## config.mk

```make
export PLATFORM = asap7
export DESIGN_NAME = ebpc_znz_decoder
export DESIGN_NICKNAME = d
export VERILOG_FILES = /design/src/rtl/ebpc_pkg.sv /design/src/rtl/ebpc_znz_bit_buffer.sv /design/src/rtl/ebpc_znz_decoder.sv
export SDC_FILE = /design/constraint.sdc
export NUM_CORES = 1
export LEC_CHECK = 0
export ABC_AREA = 1
export BUFFER_PORTS_ARGS = -buffer_cell BUFx2_ASAP7_75t_R
export CORE_UTILIZATION = 50
export CORNER = TC
export DETAILED_ROUTE_END_ITERATION = 10
export PLACE_DENSITY = 0.71
export REMOVE_ABC_BUFFERS = 1
export SLEW_MARGIN = 10
export SYNTH_ARGS = -nofsm -noshare
export SYNTH_HDL_FRONTEND = slang
export SYNTH_SLANG_ARGS = --single-unit
```

## constraint.sdc

```tcl
# times in ps, capacitances in fF
create_clock -name clk_i -period 1400 [get_ports clk_i]
set_clock_uncertainty 20 [all_clocks]
set_input_delay 280 -clock clk_i [delete_from_list [all_inputs] [get_ports clk_i]]
set_output_delay 280 -clock clk_i [all_outputs]
set_load 2 [all_outputs]
```

## src/rtl/ebpc_pkg.sv

```systemverilog
// Shared constants and types for the EBPC codec blocks.
package ebpc_pkg;

  localparam int unsigned DATA_W = 8;
  localparam int unsigned ZRL_W  = 4;

  typedef enum logic [1:0] {
    IDLE,
    RUN,
    ZEROS
  } znz_dec_state_t;

endpackage

```

## src/rtl/ebpc_znz_bit_buffer.sv

```systemverilog
// MSB-aligned 2*DATA_W bit buffer for the ZNZ decoder: word append and n-bit consume.
// EBPC_ZNZ_DEC_ERR_CHECK_EN adds rest_nz_o (any bits left after this cycle's consume).
module ebpc_znz_bit_buffer #(
  parameter int unsigned DATA_W = 8,
  parameter int unsigned ZRL_W  = 4,
  parameter int unsigned CNT_W  = $clog2(2*DATA_W+1)
) (
  input  logic              clk_i,
  input  logic              rst_ni,
  input  logic              clr_i,
  input  logic              load_i,
  input  logic [DATA_W-1:0] word_i,
  input  logic [CNT_W-1:0]  consume_i,
  output logic [CNT_W-1:0]  cnt_o,
  output logic              top_bit_o,
`ifdef EBPC_ZNZ_DEC_ERR_CHECK_EN
  output logic              rest_nz_o,
`endif
  output logic [ZRL_W-1:0]  run_o
);

  localparam int unsigned BUF_W = 2*DATA_W;

  logic [BUF_W-1:0] bits_q, bits_d, shifted;
  logic [CNT_W-1:0] cnt_q, cnt_d, cnt_left;

  // Bits below cnt_q are always zero, so a new word can be OR-ed in right
  // after the bits that survive this cycle's consume.
  always_comb begin
    shifted  = bits_q << consume_i;
    cnt_left = cnt_q - consume_i;
    bits_d   = shifted;
    cnt_d    = cnt_left;
    if (load_i) begin
      bits_d = shifted | ({word_i, {DATA_W{1'b0}}} >> cnt_left);
      cnt_d  = cnt_left + CNT_W'(DATA_W);
    end
    if (clr_i) begin
      bits_d = '0;
      cnt_d  = '0;
    end
  end

  always_ff @(posedge clk_i or negedge rst_ni) begin
    if (!rst_ni) begin
      bits_q <= '0;
      cnt_q  <= '0;
    end else begin
      bits_q <= bits_d;
      cnt_q  <= cnt_d;
    end
  end

  assign cnt_o     = cnt_q;
  assign top_bit_o = bits_q[BUF_W-1];
  assign run_o     = bits_q[BUF_W-2 -: ZRL_W];

`ifdef EBPC_ZNZ_DEC_ERR_CHECK_EN
  assign rest_nz_o = |shifted;
`endif

endmodule

```

## src/rtl/ebpc_znz_decoder.sv

```systemverilog
// Rebuilds the word stream from the ZNZ run-length bitstream and decoded non-zero values.
// EBPC_ZNZ_DEC_ERR_CHECK_EN enables the sticky err_o (clipped run / nonzero padding).
module ebpc_znz_decoder #(
  parameter int unsigned DATA_W = ebpc_pkg::DATA_W,
  parameter int unsigned ZRL_W  = ebpc_pkg::ZRL_W,
  parameter int unsigned LEN_W  = 24
) (
  input  logic              clk_i,
  input  logic              rst_ni,
  input  logic [LEN_W-1:0]  len_i,
  input  logic              len_vld_i,
  output logic              len_rdy_o,
  input  logic [DATA_W-1:0] znz_data_i,
  input  logic              znz_vld_i,
  output logic              znz_rdy_o,
  input  logic [DATA_W-1:0] nz_data_i,
  input  logic              nz_vld_i,
  output logic              nz_rdy_o,
  output logic [DATA_W-1:0] data_o,
  output logic              last_o,
  output logic              vld_o,
  input  logic              rdy_i,
  output logic              err_o
);
  import ebpc_pkg::*;

  localparam int unsigned CNT_W = $clog2(2*DATA_W+1);

  znz_dec_state_t    state_q, state_d;
  logic [LEN_W-1:0]  remaining_q, remaining_d;
  logic [ZRL_W-1:0]  zcnt_q, zcnt_d;
  logic              buf_clr, buf_load, buf_top;
  logic [CNT_W-1:0]  buf_consume, buf_cnt;
  logic [ZRL_W-1:0]  buf_run;
  logic              slot_free, sym_complete;
  logic              out_load, out_last;
  logic [DATA_W-1:0] out_data;
`ifdef EBPC_ZNZ_DEC_ERR_CHECK_EN
  logic              buf_rest_nz, err_set, err_q;
`endif

  assign buf_load = znz_vld_i && znz_rdy_o;

  ebpc_znz_bit_buffer #(
    .DATA_W (DATA_W),
    .ZRL_W  (ZRL_W),
    .CNT_W  (CNT_W)
  ) u_bit_buffer (
    .clk_i     (clk_i),
    .rst_ni    (rst_ni),
    .clr_i     (buf_clr),
    .load_i    (buf_load),
    .word_i    (znz_data_i),
    .consume_i (buf_consume),
    .cnt_o     (buf_cnt),
    .top_bit_o (buf_top),
`ifdef EBPC_ZNZ_DEC_ERR_CHECK_EN
    .rest_nz_o (buf_rest_nz),
`endif
    .run_o     (buf_run)
  );

  assign slot_free    = !vld_o || rdy_i;
  assign sym_complete = ((buf_cnt >= CNT_W'(1)) && buf_top) ||
                        ((buf_cnt >= CNT_W'(ZRL_W+1)) && !buf_top);

  always_comb begin
    state_d     = state_q;
    remaining_d = remaining_q;
    zcnt_d      = zcnt_q;
    len_rdy_o   = 1'b0;
    znz_rdy_o   = 1'b0;
    nz_rdy_o    = 1'b0;
    buf_clr     = 1'b0;
    buf_consume = '0;
    out_load    = 1'b0;
    out_last    = 1'b0;
    out_data    = '0;
    unique case (state_q)
      IDLE: begin
        len_rdy_o = 1'b1;
        if (len_vld_i) begin
          remaining_d = len_i;
          buf_clr     = 1'b1;
          state_d     = RUN;
        end
      end
      RUN: begin
        // Fetch only to finish the current symbol, so no word past the block end is taken.
        znz_rdy_o = !sym_complete && (buf_cnt <= CNT_W'(DATA_W));
        if (sym_complete && buf_top) begin
          nz_rdy_o = slot_free;
          if (nz_vld_i && slot_free) begin
            out_load    = 1'b1;
            out_data    = nz_data_i;
            out_last    = (remaining_q == '0);
            buf_consume = CNT_W'(1);
            if (out_last) begin
              buf_clr = 1'b1;
              state_d = IDLE;
            end else begin
              remaining_d = remaining_q - LEN_W'(1);
            end
          end
        end else if (sym_complete) begin
          buf_consume = CNT_W'(ZRL_W+1);
          zcnt_d      = buf_run;
          state_d     = ZEROS;
        end
      end
      ZEROS: begin
        if (slot_free) begin
          out_load = 1'b1;
          out_last = (remaining_q == '0);
          if (out_last) begin
            buf_clr = 1'b1;
            state_d = IDLE;
          end else begin
            remaining_d = remaining_q - LEN_W'(1);
            if (zcnt_q == '0) state_d = RUN;
            else              zcnt_d  = zcnt_q - ZRL_W'(1);
          end
        end
      end
      default: state_d = IDLE;
    endcase
  end

  always_ff @(posedge clk_i or negedge rst_ni) begin
    if (!rst_ni) begin
      state_q     <= IDLE;
      remaining_q <= '0;
      zcnt_q      <= '0;
      vld_o       <= 1'b0;
      data_o      <= '0;
      last_o      <= 1'b0;
    end else begin
      state_q     <= state_d;
      remaining_q <= remaining_d;
      zcnt_q      <= zcnt_d;
      if (out_load) begin
        vld_o  <= 1'b1;
        data_o <= out_data;
        last_o <= out_last;
      end else if (rdy_i) begin
        vld_o  <= 1'b0;
      end
    end
  end

`ifdef EBPC_ZNZ_DEC_ERR_CHECK_EN
  assign err_set = out_load && out_last &&
                   (buf_rest_nz || ((state_q == ZEROS) && (zcnt_q != '0)));

  always_ff @(posedge clk_i or negedge rst_ni) begin
    if (!rst_ni) err_q <= 1'b0;
    else         err_q <= err_q | err_set;
  end

  assign err_o = err_q;
`else
  assign err_o = 1'b0;
`endif

endmodule

```

Word-level counts from Yosys, hierarchy flattened
Index checks and enable logic that the tools add are counted.
{"block": "classes", "add_sub_neg": 4, "n_lt_le_gt_ge": 3, "n_eq_ne": 14, "n_shift": 2, "muxes": 52, "bitwise": 1, "reduce_logical": 20}
{"op": "$mux W24", "n": 5}
{"op": "$pmux W24 S3", "n": 1}
{"op": "$mux W16", "n": 2}
{"op": "$logic_not A24 Y1", "n": 1}
{"op": "$mux W8", "n": 3}
{"op": "$sub A24 B1 Y24 const B", "n": 1}
{"op": "$mux W4", "n": 5}
{"op": "$mux W5", "n": 4}
{"op": "$mux W1", "n": 18}
{"op": "$mux W2", "n": 8}
{"op": "$ne A2 B2 Y1 const B", "n": 8}
{"op": "$or A16 B16 Y16", "n": 1}
{"op": "$shl A16 B5 Y16", "n": 1}
{"op": "$shr A16 B5 Y16", "n": 1}
{"op": "$ne A3 B3 Y1 const B", "n": 4}
{"op": "$reduce_and A6 Y1", "n": 2}
{"op": "$pmux W4 S2", "n": 1}
{"op": "$logic_and A1 B1 Y1", "n": 6}
{"op": "$pmux W2 S3", "n": 1}
{"op": "$add A5 B4 Y5 const B", "n": 1}
{"op": "$ge A5 B1 Y1 const B", "n": 1}
{"op": "$ge A5 B3 Y1 const B", "n": 1}
{"op": "$le A5 B4 Y1 const B", "n": 1}
{"op": "$reduce_and A5 Y1", "n": 1}
{"op": "other kinds (13)", "n": 18}
{"block": "totals", "regBits": 61, "in_bits": 46, "out_inout_bits": 14, "elab_cells": 104}

Logic depth before layout (Yosys ltp)
Gate-level depths: netlist of the first run.
{"block": "logic_depth", "word_depth": 11, "depth_mapped": 14, "ltp_nobuf": 13}

Modules after synthesis
Synthesis of the first run repeated with hierarchy kept, for this count alone.
{"block": "unflattened", "hier_cells": 725, "area_unflattened_um2": 86.853}
{"mod": "ebpc_znz_decoder", "instances": 1, "cells_each": 378, "area_per_inst_um2": 47.195, "seq_area_each_um2": 15.163}
{"mod": "ebpc_znz_bit_buffer", "instances": 1, "cells_each": 347, "area_per_inst_um2": 39.658, "seq_area_each_um2": 7.961}

Least setup slack after synthesis of the first run
No wires, ideal clock.
{"block": "synth_path", "path_kind": "input to register", "startpoint": "input rdy_i", "endpoint": "register u_bit_buffer.bits_q[5]", "setup_time_ps": 22.3, "arrival_time_ps": 690.2, "required_time_ps": 1357.7, "slack_ps": 667.5, "stages": 14, "n_path_buf": 1, "path_cell_list": "NOR2x1 > INVx1 > NAND2x1 > NAND2x1 > NAND2x1 > BUFx2 > OR2x2 > FAx1 > INVx1 > AND3x1 > INVx1 > AOI21x1 > NOR2x1 > AOI21x1"}
{"block": "synth_via", "elab_chain_cells": 10, "elab_cells_between_ends": 15, "classes_between": "add/sub: 1; shift: 2; mux: 9; bitwise: 1; reduce/logical: 2"}
{"item": "start: declaration", "line": "ebpc_znz_decoder.sv:22", "text": "input logic rdy_i,"}
{"item": "$logic_or A1 B1 Y1 (*)", "line": "ebpc_znz_decoder.sv:63", "text": "assign slot_free = !vld_o || rdy_i;"}
{"item": "$logic_and A1 B1 Y1", "line": "ebpc_znz_decoder.sv:93", "text": "if (nz_vld_i && slot_free) begin"}
{"item": "$mux W1", "line": "ebpc_znz_decoder.sv:93"}
{"item": "$mux W5", "line": "ebpc_znz_decoder.sv:91", "text": "if (sym_complete && buf_top) begin"}
{"item": "$mux W5", "line": "ebpc_znz_decoder.sv:79", "text": "unique case (state_q)"}
{"item": "$sub A5 B5 Y5", "line": "ebpc_znz_bit_buffer.sv:31", "text": "cnt_left = cnt_q - consume_i;"}
{"item": "$shr A16 B5 Y16", "line": "ebpc_znz_bit_buffer.sv:35", "text": "bits_d = shifted | ({word_i, {DATA_W{1'b0}}} >> cnt_left);"}
{"item": "$or A16 B16 Y16", "line": "ebpc_znz_bit_buffer.sv:35"}
{"item": "$mux W16", "line": "ebpc_znz_bit_buffer.sv:34", "text": "if (load_i) begin"}
{"item": "$mux W16 (*)", "line": "ebpc_znz_bit_buffer.sv:38", "text": "if (clr_i) begin"}
{"item": "named net u_bit_buffer.bits_d[5]", "line": "ebpc_znz_bit_buffer.sv:24", "text": "logic [BUF_W-1:0] bits_q, bits_d, shifted;"}
{"item": "end signal: assignment", "line": "ebpc_znz_bit_buffer.sv:49", "text": "bits_q <= bits_d;"}
{"item": "end: declaration", "line": "ebpc_znz_bit_buffer.sv:24"}
Mark *: on every way through the listed nets, which the timed path passes. The rest lies on a longest branch.
A chain may end at the register's enable or synchronous reset.

Worst setup path after layout of the first run
Same ends and word-level chain as after synthesis.

==> results of run 1 <==
per-layer routing:
layer  vias to the layer above  global-route usage (%)
M6                           0                       0
M2                        2675                    18.0
M5                           0                    3.22
M1                        1924                       -
M3                         215                    18.3
M4                          55                    1.91
M7                           -                       0
area by class of cell:
class                   count  area [um^2]
clock inverters             3        0.277
inverters                  95         4.23
well taps                  86         2.51
fillers                   761         57.7
multi-input cells         366         38.8
repair buffers             60         4.40
clock buffers              13         1.71
flip-flops and latches     61         23.1
tie cells                  62         2.71
flip-flops by register name, indices dropped and copies added (netlist names):
signal and flops:
data_o 8, last_o 1, remaining_q 24, state_q 2, u_bit_buffer.bits_q 16, u_bit_buffer.cnt_o 5, vld_o 1, zcnt_q 4
logic make-up (layout without fill, tap and decap cells):
group           after synthesis  after routing
compound gates              176            176
xor+xnor                      6              6
fa+ha+maj                     1              1
buf+inv                     118            171
flops                        61             61
other cells                   2             62
simple gates                183            183
where the power goes:
group / switching, mW / total, mW / leakage [nW] / internal (mW)
registers: 0.0212 / 0.0994 / 9.83 / 0.0782
logic: 0.169 / 0.277 / 38.5 / 0.108
clock network: 0.0200 / 0.0439 / 2.57 / 0.0239
worst register-to-register path: stages (launching register included):
cell and delay [ps]:
DFFASRHQNx1 81, INVx3 37, AOI21x1 25, AOI21x1 46, AND2x2 56, INVx1 57
FAx1 141, INVx1 62, AND3x1 39, INVx1 29, AOI21x1 22, NOR2x1 14
AOI21x1 13
cell usage in the layout, fill, tap and decap left out, types with 2 or more instances in the layout:
master | netlist | routed
NOR2x1 | 39 | 39
BUFx10 | 0 | 3
NOR2x2 | 12 | 12
AO21x1 | 44 | 44
AO221x1 | 3 | 3
TIEHIx1 | 1 | 61
AND2x2 | 15 | 15
NAND3x1 | 9 | 9
OA21x2 | 26 | 26
NOR3x2 | 2 | 2
INVx4 | 0 | 2
XOR2x2 | 6 | 6
AND3x1 | 15 | 15
OR3x1 | 10 | 10
OR2x2 | 3 | 3
DFFASRHQNx1 | 61 | 61
BUFx2 | 8 | 58
OAI22x1 | 2 | 2
OAI21x1 | 49 | 49
NAND2x2 | 6 | 6
AO32x1 | 10 | 10
INVx2 | 3 | 3
OA22x2 | 3 | 3
BUFx3 | 6 | 2
AOI21x1 | 33 | 33
AO22x1 | 2 | 2
BUFx4 | 0 | 9
INVx1 | 91 | 91
NAND2x1 | 70 | 70
through the flow:
| stage | instance area [um^2] | hold WS (ps) |
|---|---|---|
| final | 77.8 | 47.2 |
| after global routing | 77.8 | 49.2 |
| after CTS | 77.8 | 47.1 |
| after detailed placement | 75.8 | 47.8 |
| after global placement | 75.8 | 47.4 |
| after floorplan | 68.9 | 49.5 |
worst min-delay path by stage:
stage	to	slack [ps]
after floorplan	zcnt_q[2]	50
after global placement	data_o[0]	47
after detailed placement	data_o[2]	48
after CTS	data_o[2]	47
after global routing	data_o[2]	49
final	data_o[2]	47
==> run_results.csv, run 1 <==
group,metric,value,unit
power,leakage,50.9,nW
floorplanning,die_x,13.7,um
setup_path,path_cells,"BUFx2 -> NOR2x1 -> INVx1 -> NAND2x1 -> NAND2x1 -> NAND2x1 -> OR2x2 -> FAx1 -> INVx1 -> AND3x1 -> INVx1 -> AOI21x1 -> NOR2x1 -> AOI21x1",
clock_network,htreeDepth,3,
power,vdd_drop_max,2.31,mV
route,drt_iter0_markers,105,
final_layout,utilization,57.4,%
route,wl_m3,662,um
route,wl_per_cell,1.69,um
setup_path,setup.worst_path.end,"u_bit_buffer.bits_q[5]",
worst_hold_path,holdCritStartpoint,"data_o[2]",
route,via_count,4869,
yosys,ys_top_cells_by_count,"INVx1 (91), NAND2x1 (70), DFFASRHQNx1 (61)",
clock_network,cts_hold_buffers,0,
setup_path,cp.arrival,768,ps
sta,setup_tns,0,ps
route,m2_length,467,um
route,totalWireLength,1260,um
sta,final-hold-violation-count,0,
sta,slew_headroom,26.3,%
setup_path,reg2reg_from,"u_bit_buffer.bits_q[15]",
setup_path,rr_worst_depth,12,
yosys,synth.area.top_cells,"DFFASRHQNx1 (34%), NAND2x1 (8.9%), OAI21x1 (8.3%)",
sta,grt_setup_unrepaired,"no",
final_layout,area_delta_synth_final,12.8,%
run_status,status,"finished clean",
clock_network,cts_setup_buffers,0,
placed_design,dp_slack,592,ps
route,avgViaCountPerCell,6.53,
yosys,synth_ff_type,"DFFASRHQNx1",
global_routing,grt_overflow_total,0,
yosys,synth_cell_types,38,
yosys,synth_comb_area_leader,"compound AO/OA/AOI/OAI gates",
final_layout,antenna_cells,0,
floorplanning,fp-row-count,43,
route,drc_errors,0,
worst_hold_path,hold-path-cell-count,2,
setup_path,worstSetupPathDepth,14,
setup_path,start_kind,"primary input",
route,dr.pass1.iters,3,
clock_network,cts_num_sinks,61,
setup_path,crit_slowest_cell,"FAx1",
floorplanning,core_area,135,um^2
clock_network,cts_root_buf,"BUFx4",
placed_design,place_congestion,0.550,
yosys,synthXorXnorAreaFrac,1.40,%
sta,timing.final.ws_setup,651,ps
clock_network,cts_max_path_buffers,2,
setup_path,crit_fanout,11,
setup_path,crit_family,"simple AND/OR/NAND/NOR gates",
placed_design,portBuffers,58,
setup_path,slowest_delay,119,ps
yosys,mappedNetlistArea,68.9,um^2
clock_network,cts_resized,0,
clock_network,clock_latency,63,ps
route,wl_m4,80,um
final_layout,drive_gt1_share,23.6,%
setup_path,required,1418,ps
sta,maxSlewViolCount,0,
yosys,netlist_instances,547,
floorplanning,start_util,50.9,%
power,powerDensity,5400,nW/um^2
placed_design,placed_cells_incl_taps,730,
setup_path,r2r_end,"u_bit_buffer.bits_q[5]",
clock_network,path_clk_slew,21,ps
setup_path,crit_path_start,"rdy_i",
yosys,yosysTopAreaCellShare,33.5,%
route,routed.top_layer,"M5",
setup_path,critPathCaptureType,"register",
yosys,synth-simple-area-share,26.7,%
yosys,synth_compound_area_share,27.9,%
final_layout,fin_nets,702,
final_layout,finalNonFillerCells,746,
floorplanning,die_area,189,um^2
yosys,yosysSeqAreaShare,33.5,%
clock_network,cts_tree,"built",
flow_run,maxCapViolCount,0,
sta,max_freq,1330,MHz
power,design_power_total,420,uW
yosys,yosysTopAreaCell,"DFFASRHQNx1",
global_routing,grt_first_pass_wirelength,2140,um
setup_path,ff2ff_setup_slack,735,ps
yosys,synth-adder-area-share,0.296,%
sta,finalCritPeriodShare,53.5,%
route,antenna_left,0,
setup_path,crit_type,"in2reg",
global_routing,grt_pass1_vias,4647,
global_routing,grt_max_degree,62,
sta,worst_pin_slew,236,ps
yosys,synth-seq-cells,61,
yosys,avgSynthCellArea,0.126,um^2
setup_path,path_buf_inv,4,
yosys,yosysMostFrequentCell,"INVx1",
yosys,synthArstFlopShare,100,%
floorplanning,die_y,13.7,um
sta,fin_crit,749,ps
worst_hold_path,hold_path_class,"reg2reg",
yosys,ys_warn_count,1,
clock_network,cts_buffers,9,
global_routing,grt_usage,8.52,%
floorplanning,pin_count,60,
sta,setup_viol,0,
placed_design,hpwlAfterDp,963,um
No activity file was read; power rests on OpenSTA's default activity.
==> inputs of run 2 (changes only) <==
--- a/config.mk
+++ b/config.mk
@@ -10,7 +10,7 @@
 export CORE_UTILIZATION = 50
 export CORNER = TC
 export DETAILED_ROUTE_END_ITERATION = 10
-export PLACE_DENSITY = 0.71
+export PLACE_DENSITY = 0.74
 export REMOVE_ABC_BUFFERS = 1
 export SLEW_MARGIN = 10
 export SYNTH_ARGS = -nofsm -noshare
==> constraint.sdc (replaced) <==
# times in ps, capacitances in fF
create_clock -name clk_i -period 610 [get_ports clk_i]
set_clock_uncertainty 20 [all_clocks]
set_input_delay 122 -clock clk_i [delete_from_list [all_inputs] [get_ports clk_i]]
set_output_delay 122 -clock clk_i [all_outputs]
set_load 2 [all_outputs]
==> run 2 against run 1 <==
Effect of this change: hold slack improved by 0.40 ps; utilization rose by 0.19 points; sequential share of layout area fell by 0.10 points; design area rose by 0.34%; register-to-register slack got worse by 620 ps.
==> run_results.csv, run 2 (synthesized netlist as in run 1, its figures left out) <==
group,metric,value,unit
final_layout,utilization,57.6,%
clock_network,htreeDepth,3,
placed_design,portBuffers,58,
placed_design,place_congestion,0.539,
power,seq_power_share,23.8,%
sta,setup_viol,0,
final_layout,drive_gt1_share,24.4,%
power,powerDensity,12300,nW/um^2
sta,grt_setup_unrepaired,"no",
setup_path,reg2reg_from,"u_bit_buffer.bits_q[15]",
placed_design,placed_area,76.4,um^2
final_layout,fin_nets,709,
sta,finalCritPeriodShare,81.1,%
final_layout,largest_reg_flops,24,
final_layout,area_delta_synth_final,13.2,%
floorplanning,core_area,135,um^2
route,avgViaCountPerCell,6.47,
clock_network,cts_max_path_buffers,2,
floorplanning,start_util,50.9,%
global_routing,grt_first_pass_wirelength,2110,um
final_layout,final_cell_mix,"INVx1 (91), NAND2x1 (70), BUFx2 (61), DFFASRHQNx1 (61), TIEHIx1 (61)",
power,p_clk_share,8.7,%
sta,setup_tns,0,ps
floorplanning,die_y,13.7,um
setup_path,crit_fanout,21,
route,drc_errors,0,
power,design_power_total,958,uW
clock_network,cts_hold_buffers,0,
setup_path,crit_type,"reg2reg",
setup_path,crit_slowest_cell,"AO21x2",
setup_path,required,630,ps
sta,whs,47.6,ps
clock_network,cts_num_sinks,61,
clock_network,cts_resized,0,
sta,fin_crit,495,ps
sta,timing.final.ws_setup,115,ps
clock_network,cts_root_buf,"BUFx4",
floorplanning,die_area,189,um^2
worst_hold_path,hold_path_class,"reg2reg",
floorplanning,die_x,13.7,um
run_status,status,"finished clean",
setup_path,r2r_end,"u_bit_buffer.cnt_o[3]",
setup_path,slowest_delay,81,ps
setup_path,cp.arrival,515,ps
power,p_int,474,uW
placed_design,placed_cells_incl_taps,737,
sta,worst_pin_slew,177,ps
clock_network,cts_setup_buffers,0,
flow_run,maxCapViolCount,0,
final_layout,final_common_cell,"INVx1",
global_routing,grt_usage,8.51,%
global_routing,grt_max_degree,43,
setup_path,ff2ff_setup_slack,115,ps
final_layout,top_register,"remaining_q",
setup_path,rr_worst_depth,10,
global_routing,grt_overflow_total,0,
setup_path,start_kind,"register",
final_layout,largestRegisters,"remaining_q x24, u_bit_buffer.bits_q x16, data_o x8",
power,p_switching,483,uW
route,via_count,4869,
clock_network,path_clk_slew,22,ps
sta,final-hold-violation-count,0,
global_routing,grt_pass1_vias,4698,
placed_design,hpwlAfterDp,999,um
power,pwr-share-comb,67.5,%
final_layout,antenna_cells,0,
setup_path,critPathCaptureType,"register",
sta,slew_headroom,44.6,%
clock_network,cts_tree,"built",
floorplanning,fp-row-count,43,
final_layout,finalNonFillerCells,753,
worst_hold_path,hold-path-cell-count,2,
route,totalWireLength,1270,um
sta,maxSlewViolCount,0,
setup_path,critPathMostFrequentCell,"AOI21x1",
power,vdd_drop_max,5.19,mV
clock_network,cts_buffers,9,
placed_design,dp_slack,77.9,ps
worst_hold_path,worstHoldEndpoint,"data_o[4]",
power,leakage,51.3,nW
setup_path,path_cells,"INVx3 -> OAI21x1 -> AOI21x1 -> BUFx3 -> AND2x2 -> NAND2x2 -> OA21x2 -> INVx1 -> AO21x2 -> AOI21x1",
sta,max_freq,2020,MHz
route,dr.pass1.iters,3,
route,antenna_left,0,
final_layout,n_fill_cell,761,
route,drt_iter0_markers,94,
worst_hold_path,holdCritStartpoint,"data_o[4]",
final_layout,final_area,78.0,um^2
route,wl_per_cell,1.69,um
power,switching_share,50.5,%
floorplanning,pin_count,60,
clock_network,clock_latency,63,ps
-- run 2: changes by cell type in the layout (fill, tap and decap cells not counted), sizes merged --
cell,previous run,this run
BUF,73,80
-- run 2: cell type report --
cell class,instances,area (um^2),share of cell area (%)
Sequential cell,61,23.1,29.6
Multi-Input combinational cell,366,38.8,49.7
Tap cell,86,2.51,3.21
Timing Repair Buffer,67,5.07,6.50
Clock buffer,13,1.34,1.72
Tie cell,62,2.71,3.48
Clock inverter,3,0.233,0.299
Inverter,95,4.23,5.42
-- run 2: critical path, delay by kind of cell, from the launching register on --
family          cells  cell delay (ps)
simple gates        2               82
compound gates      5              195
flops               1               79
buf+inv             3               78
-- run 2: power groups by stage --
stage,logic [mW],registers [mW],clock network (mW)
6_report,0.646,0.228,0.0837
5_1_grt,0.679,0.231,0.0892
4_1_cts,0.649,0.228,0.0851
3_5_place_dp,0.647,0.231,0
3_3_place_gp,0.637,0.230,0
2_1_floorplan,0.565,0.225,0
-- run 2: how the worst max path moves through the flow --
stage                                   end               startpoint  cells past startpoint  slack, ps
detailed placement  u_bit_buffer.bits_q[10]                    rdy_i                     14         78
global placement    u_bit_buffer.bits_q[10]                    rdy_i                     14         88
global route         u_bit_buffer.bits_q[5]  u_bit_buffer.bits_q[15]                     12         95
finish                u_bit_buffer.cnt_o[3]  u_bit_buffer.bits_q[15]                     10        115
floorplan           u_bit_buffer.bits_q[10]  u_bit_buffer.bits_q[15]                     12         32
CTS                  u_bit_buffer.bits_q[5]  u_bit_buffer.bits_q[15]                     12        118
-- run 2: per-layer routing --
layer	share of wire [%]	wire, um	track usage, %
M3	53	675	18.3
M7	0	0	0
M2	36	457	17.7
M4	7.3	93	2.66
M5	3.7	47	2.69
M6	0	0	0
==> inputs of run 3 (changes only) <==
--- a/config.mk
+++ b/config.mk
@@ -5,12 +5,12 @@
 export SDC_FILE = /design/constraint.sdc
 export NUM_CORES = 1
 export LEC_CHECK = 0
-export ABC_AREA = 1
+export ABC_AREA = 0
 export BUFFER_PORTS_ARGS = -buffer_cell BUFx2_ASAP7_75t_R
 export CORE_UTILIZATION = 50
 export CORNER = TC
 export DETAILED_ROUTE_END_ITERATION = 10
-export PLACE_DENSITY = 0.74
+export PLACE_DENSITY = 0.72
 export REMOVE_ABC_BUFFERS = 1
 export SLEW_MARGIN = 10
 export SYNTH_ARGS = -nofsm -noshare
==> constraint.sdc (replaced) <==
# times in ps, capacitances in fF
create_clock -name clk_i -period 480 [get_ports clk_i]
set_clock_uncertainty 20 [all_clocks]
set_input_delay 96 -clock clk_i [delete_from_list [all_inputs] [get_ports clk_i]]
set_output_delay 96 -clock clk_i [all_outputs]
set_load 2 [all_outputs]
==> run 3 against run 2 <==
Effect of this change: largest power group unchanged; critical path depth shrank 1; combinational power grew 25%; sequential share of layout area grew 0.73 points; setup slack lost 79 ps; largest cell class unchanged; first-iteration DRC count grew 2.1%; synthesized cell count shrank 7.7%; fmax grew 12%; count of clock-buffer cells in the layout is the same.
==> run_results.csv, run 3 <==
group,metric,value,unit
yosys,yosysTopAreaCell,"DFFASRHQNx1",
setup_path,crit_type,"reg2reg",
setup_path,required,505,ps
clock_network,cts_max_path_buffers,2,
route,avgViaCountPerCell,7.80,
global_routing,use_m3,19.1,%
final_layout,largest_reg_flops,24,
yosys,synth_cell_types,44,
setup_path,setup.worst_path.end,"u_bit_buffer.bits_q[11]",
floorplanning,start_util,51.4,%
sta,final-hold-violation-count,0,
final_layout,drive_gt1_share,32.8,%
final_layout,finalNonFillerCells,699,
placed_design,place_congestion,0.556,
global_routing,busiest_layer,"M2",
global_routing,grt_overflow_total,0,
sta,maxSlewViolCount,0,
global_routing,grt_pass1_vias,4855,
setup_path,critPathCaptureType,"register",
yosys,avgSynthCellArea,0.133,um^2
setup_path,cp.arrival,469,ps
yosys,synth-seq-cells,61,
route,drc_errors,0,
setup_path,crit_slowest_cell,"FAx1",
floorplanning,die_area,185,um^2
clock_network,cts_buffers,9,
global_routing,grt_usage,9.92,%
setup_path,r2r_end,"u_bit_buffer.bits_q[11]",
sta,timing.final.ws_setup,36.4,ps
power,p_int,660,uW
setup_path,crit_path_start,"vld_o",
power,p_clk_share,8.9,%
power,powerDensity,16000,nW/um^2
power,seq_power_share,24.7,%
sta,grt_setup_unrepaired,"no",
floorplanning,fp-row-count,42,
sta,whs,22.5,ps
setup_path,critPathMostFrequentCell,"OA21x2",
route,dr.pass1.iters,4,
setup_path,crit_family,"compound AO/OA/AOI/OAI gates",
power,vdd_drop_max,4.96,mV
sta,max_freq,2250,MHz
placed_design,placed_cells_incl_taps,681,
yosys,netlist_instances,505,
global_routing,grt_max_degree,41,
final_layout,fin_nets,657,
power,leakage,52.3,nW
worst_hold_path,hold_path_class,"in2async",
clock_network,path_clk_slew,20,ps
setup_path,start_kind,"register",
run_status,status,"finished clean",
sta,slew_headroom,46.3,%
placed_design,dp_slack,-30.2,ps
yosys,synthArstFlopShare,100,%
sta,fin_crit,444,ps
setup_path,path_buf_inv,2,
clock_network,cts_tree,"built",
clock_network,cts_num_sinks,61,
power,pwr-share-comb,66.4,%
route,wl_per_cell,2.09,um
setup_path,crit_fanout,6,
global_routing,grt_use_m2,24.3,%
placed_design,portBuffers,58,
final_layout,final_area,76.1,um^2
placed_design,placed_area,74.3,um^2
route,drt_iter0_markers,96,
clock_network,cts_root_buf,"BUFx4",
final_layout,area_delta_synth_final,13.1,%
global_routing,grt_use_m4,2.64,%
yosys,yosysMostFrequentCell,"DFFASRHQNx1",
setup_path,ff2ff_setup_slack,36,ps
clock_network,cts_resized,0,
flow_run,maxCapViolCount,0,
yosys,mappedNetlistArea,67.3,um^2
clock_network,clock_latency,63,ps
power,switching_share,45.9,%
setup_path,rr_worst_depth,9,
yosys,ys_top_cells_by_count,"DFFASRHQNx1 (61), AO21x1 (53), INVx1 (36)",
clock_network,cts_setup_buffers,2,
route,via_count,5450,
floorplanning,die_y,13.6,um
final_layout,antenna_cells,0,
setup_path,reg2reg_from,"vld_o",
global_routing,grt_first_pass_wirelength,2340,um
sta,setup_tns,0,ps
setup_path,slowest_delay,80,ps
setup_path,path_cells,"OA21x2 -> OA211x2 -> AND4x1 -> INVx1 -> FAx1 -> INVx1 -> AND4x1 -> OA21x2 -> OA21x2",
sta,finalCritPeriodShare,92.4,%
floorplanning,core_area,131,um^2
final_layout,n_fill_cell,763,
route,totalWireLength,1460,um
sta,setup_viol,0,
clock_network,htreeDepth,3,
final_layout,largestRegisters,"remaining_q x24, u_bit_buffer.bits_q x16, data_o x8",
yosys,yosysTopAreaCellShare,34.3,%
floorplanning,die_x,13.6,um
final_layout,top_register,"remaining_q",
yosys,synth.area.top_cells,"DFFASRHQNx1 (34%), AO21x1 (6.9%), OA21x2 (5.0%)",
sta,worst_pin_slew,172,ps
setup_path,worstSetupPathDepth,9,
yosys,ys_warn_count,1,
route,antenna_left,0,
floorplanning,pin_count,60,
placed_design,hpwlAfterDp,1070,um
yosys,yosysSeqAreaShare,34.3,%
final_layout,final_cell_mix,"DFFASRHQNx1 (61), TIEHIx1 (61), BUFx2 (60)",
power,p_switching,559,uW
yosys,synth_ff_type,"DFFASRHQNx1",
clock_network,cts_hold_buffers,0,
[run 3: cell count changes in the layout (fill, tap and decap cells not counted), sizes merged, moves of 17 or more]
cell	delta
OR3	+21
NAND2	-50
AO21	+17
AND4	+23
NOR2	-47
OAI21	-44
INV	-57
OA211	+17
[run 3: metrics by stage]
stage               power, mW  util, %
finish                   1.22     58.1
global route             1.27     58.1
CTS                      1.22     58.1
detailed placement       1.10     56.7
global placement         1.09     56.7
floorplan               0.961        -
[run 3: logic make-up after synthesis]
| kind of cell | synth area share [%] |
|---|---|
| xor gates and xnor gates | 0.953 |
| DFF | 34.3 |
| other | 0.130 |
| AOI/OAI and AO/OA | 33.9 |
| buffers and inverters | 7.56 |
| adders and majority gates | 0.303 |
| and+or+nand+nor | 22.8 |
[run 3: cell type report]
class	instances	area (um^2)	area share [%]
sequential	61	23.1	30.4
tap	84	2.45	3.22
inverter	38	1.72	2.26
timing repair buffer	72	5.45	7.16
tie	62	2.71	3.56
clock inverter	3	0.233	0.306
clock buffer	13	1.41	1.86
multi-input combinational	366	39.0	51.3
[run 3: how the worst min path moves through the flow]
stage                          startpoint                     end  slack, ps  cells past startpoint
floorplan           u_bit_buffer.cnt_o[4]   u_bit_buffer.cnt_o[4]         33                      1
global placement    u_bit_buffer.cnt_o[4]   u_bit_buffer.cnt_o[4]         36                      1
detailed placement  u_bit_buffer.cnt_o[4]   u_bit_buffer.cnt_o[4]         36                      1
CTS                                rst_ni  u_bit_buffer.bits_q[1]         23                      1
global route                       rst_ni  u_bit_buffer.bits_q[0]         21                      1
finish                             rst_ni  u_bit_buffer.bits_q[0]         23                      1
[run 3: power groups by stage]
stage          clock network (mW)  registers (mW)  logic, mW
2_1_floorplan                   0           0.305      0.656
3_3_place_gp                    0           0.303      0.785
3_5_place_dp                    0           0.305      0.793
4_1_cts                     0.110           0.301      0.805
5_1_grt                     0.115           0.306      0.846
6_report                    0.109           0.301      0.809
[run 3: metal layers]
layer  routed length (um)  part of all wire [%]
M7                      0                     0
M6                      0                     0
M5                     36                   2.5
M4                    173                    12
M3                    701                    48
M2                    546                    37
[run 3: worst register-to-register path, stage delays in order, from the launching register on]
cell	delay, ps
DFFASRHQNx1	79
OA21x2	39
OA211x2	33
AND4x1	36
INVx1	16
FAx1	80
INVx1	46
AND4x1	38
OA21x2	21
OA21x2	20
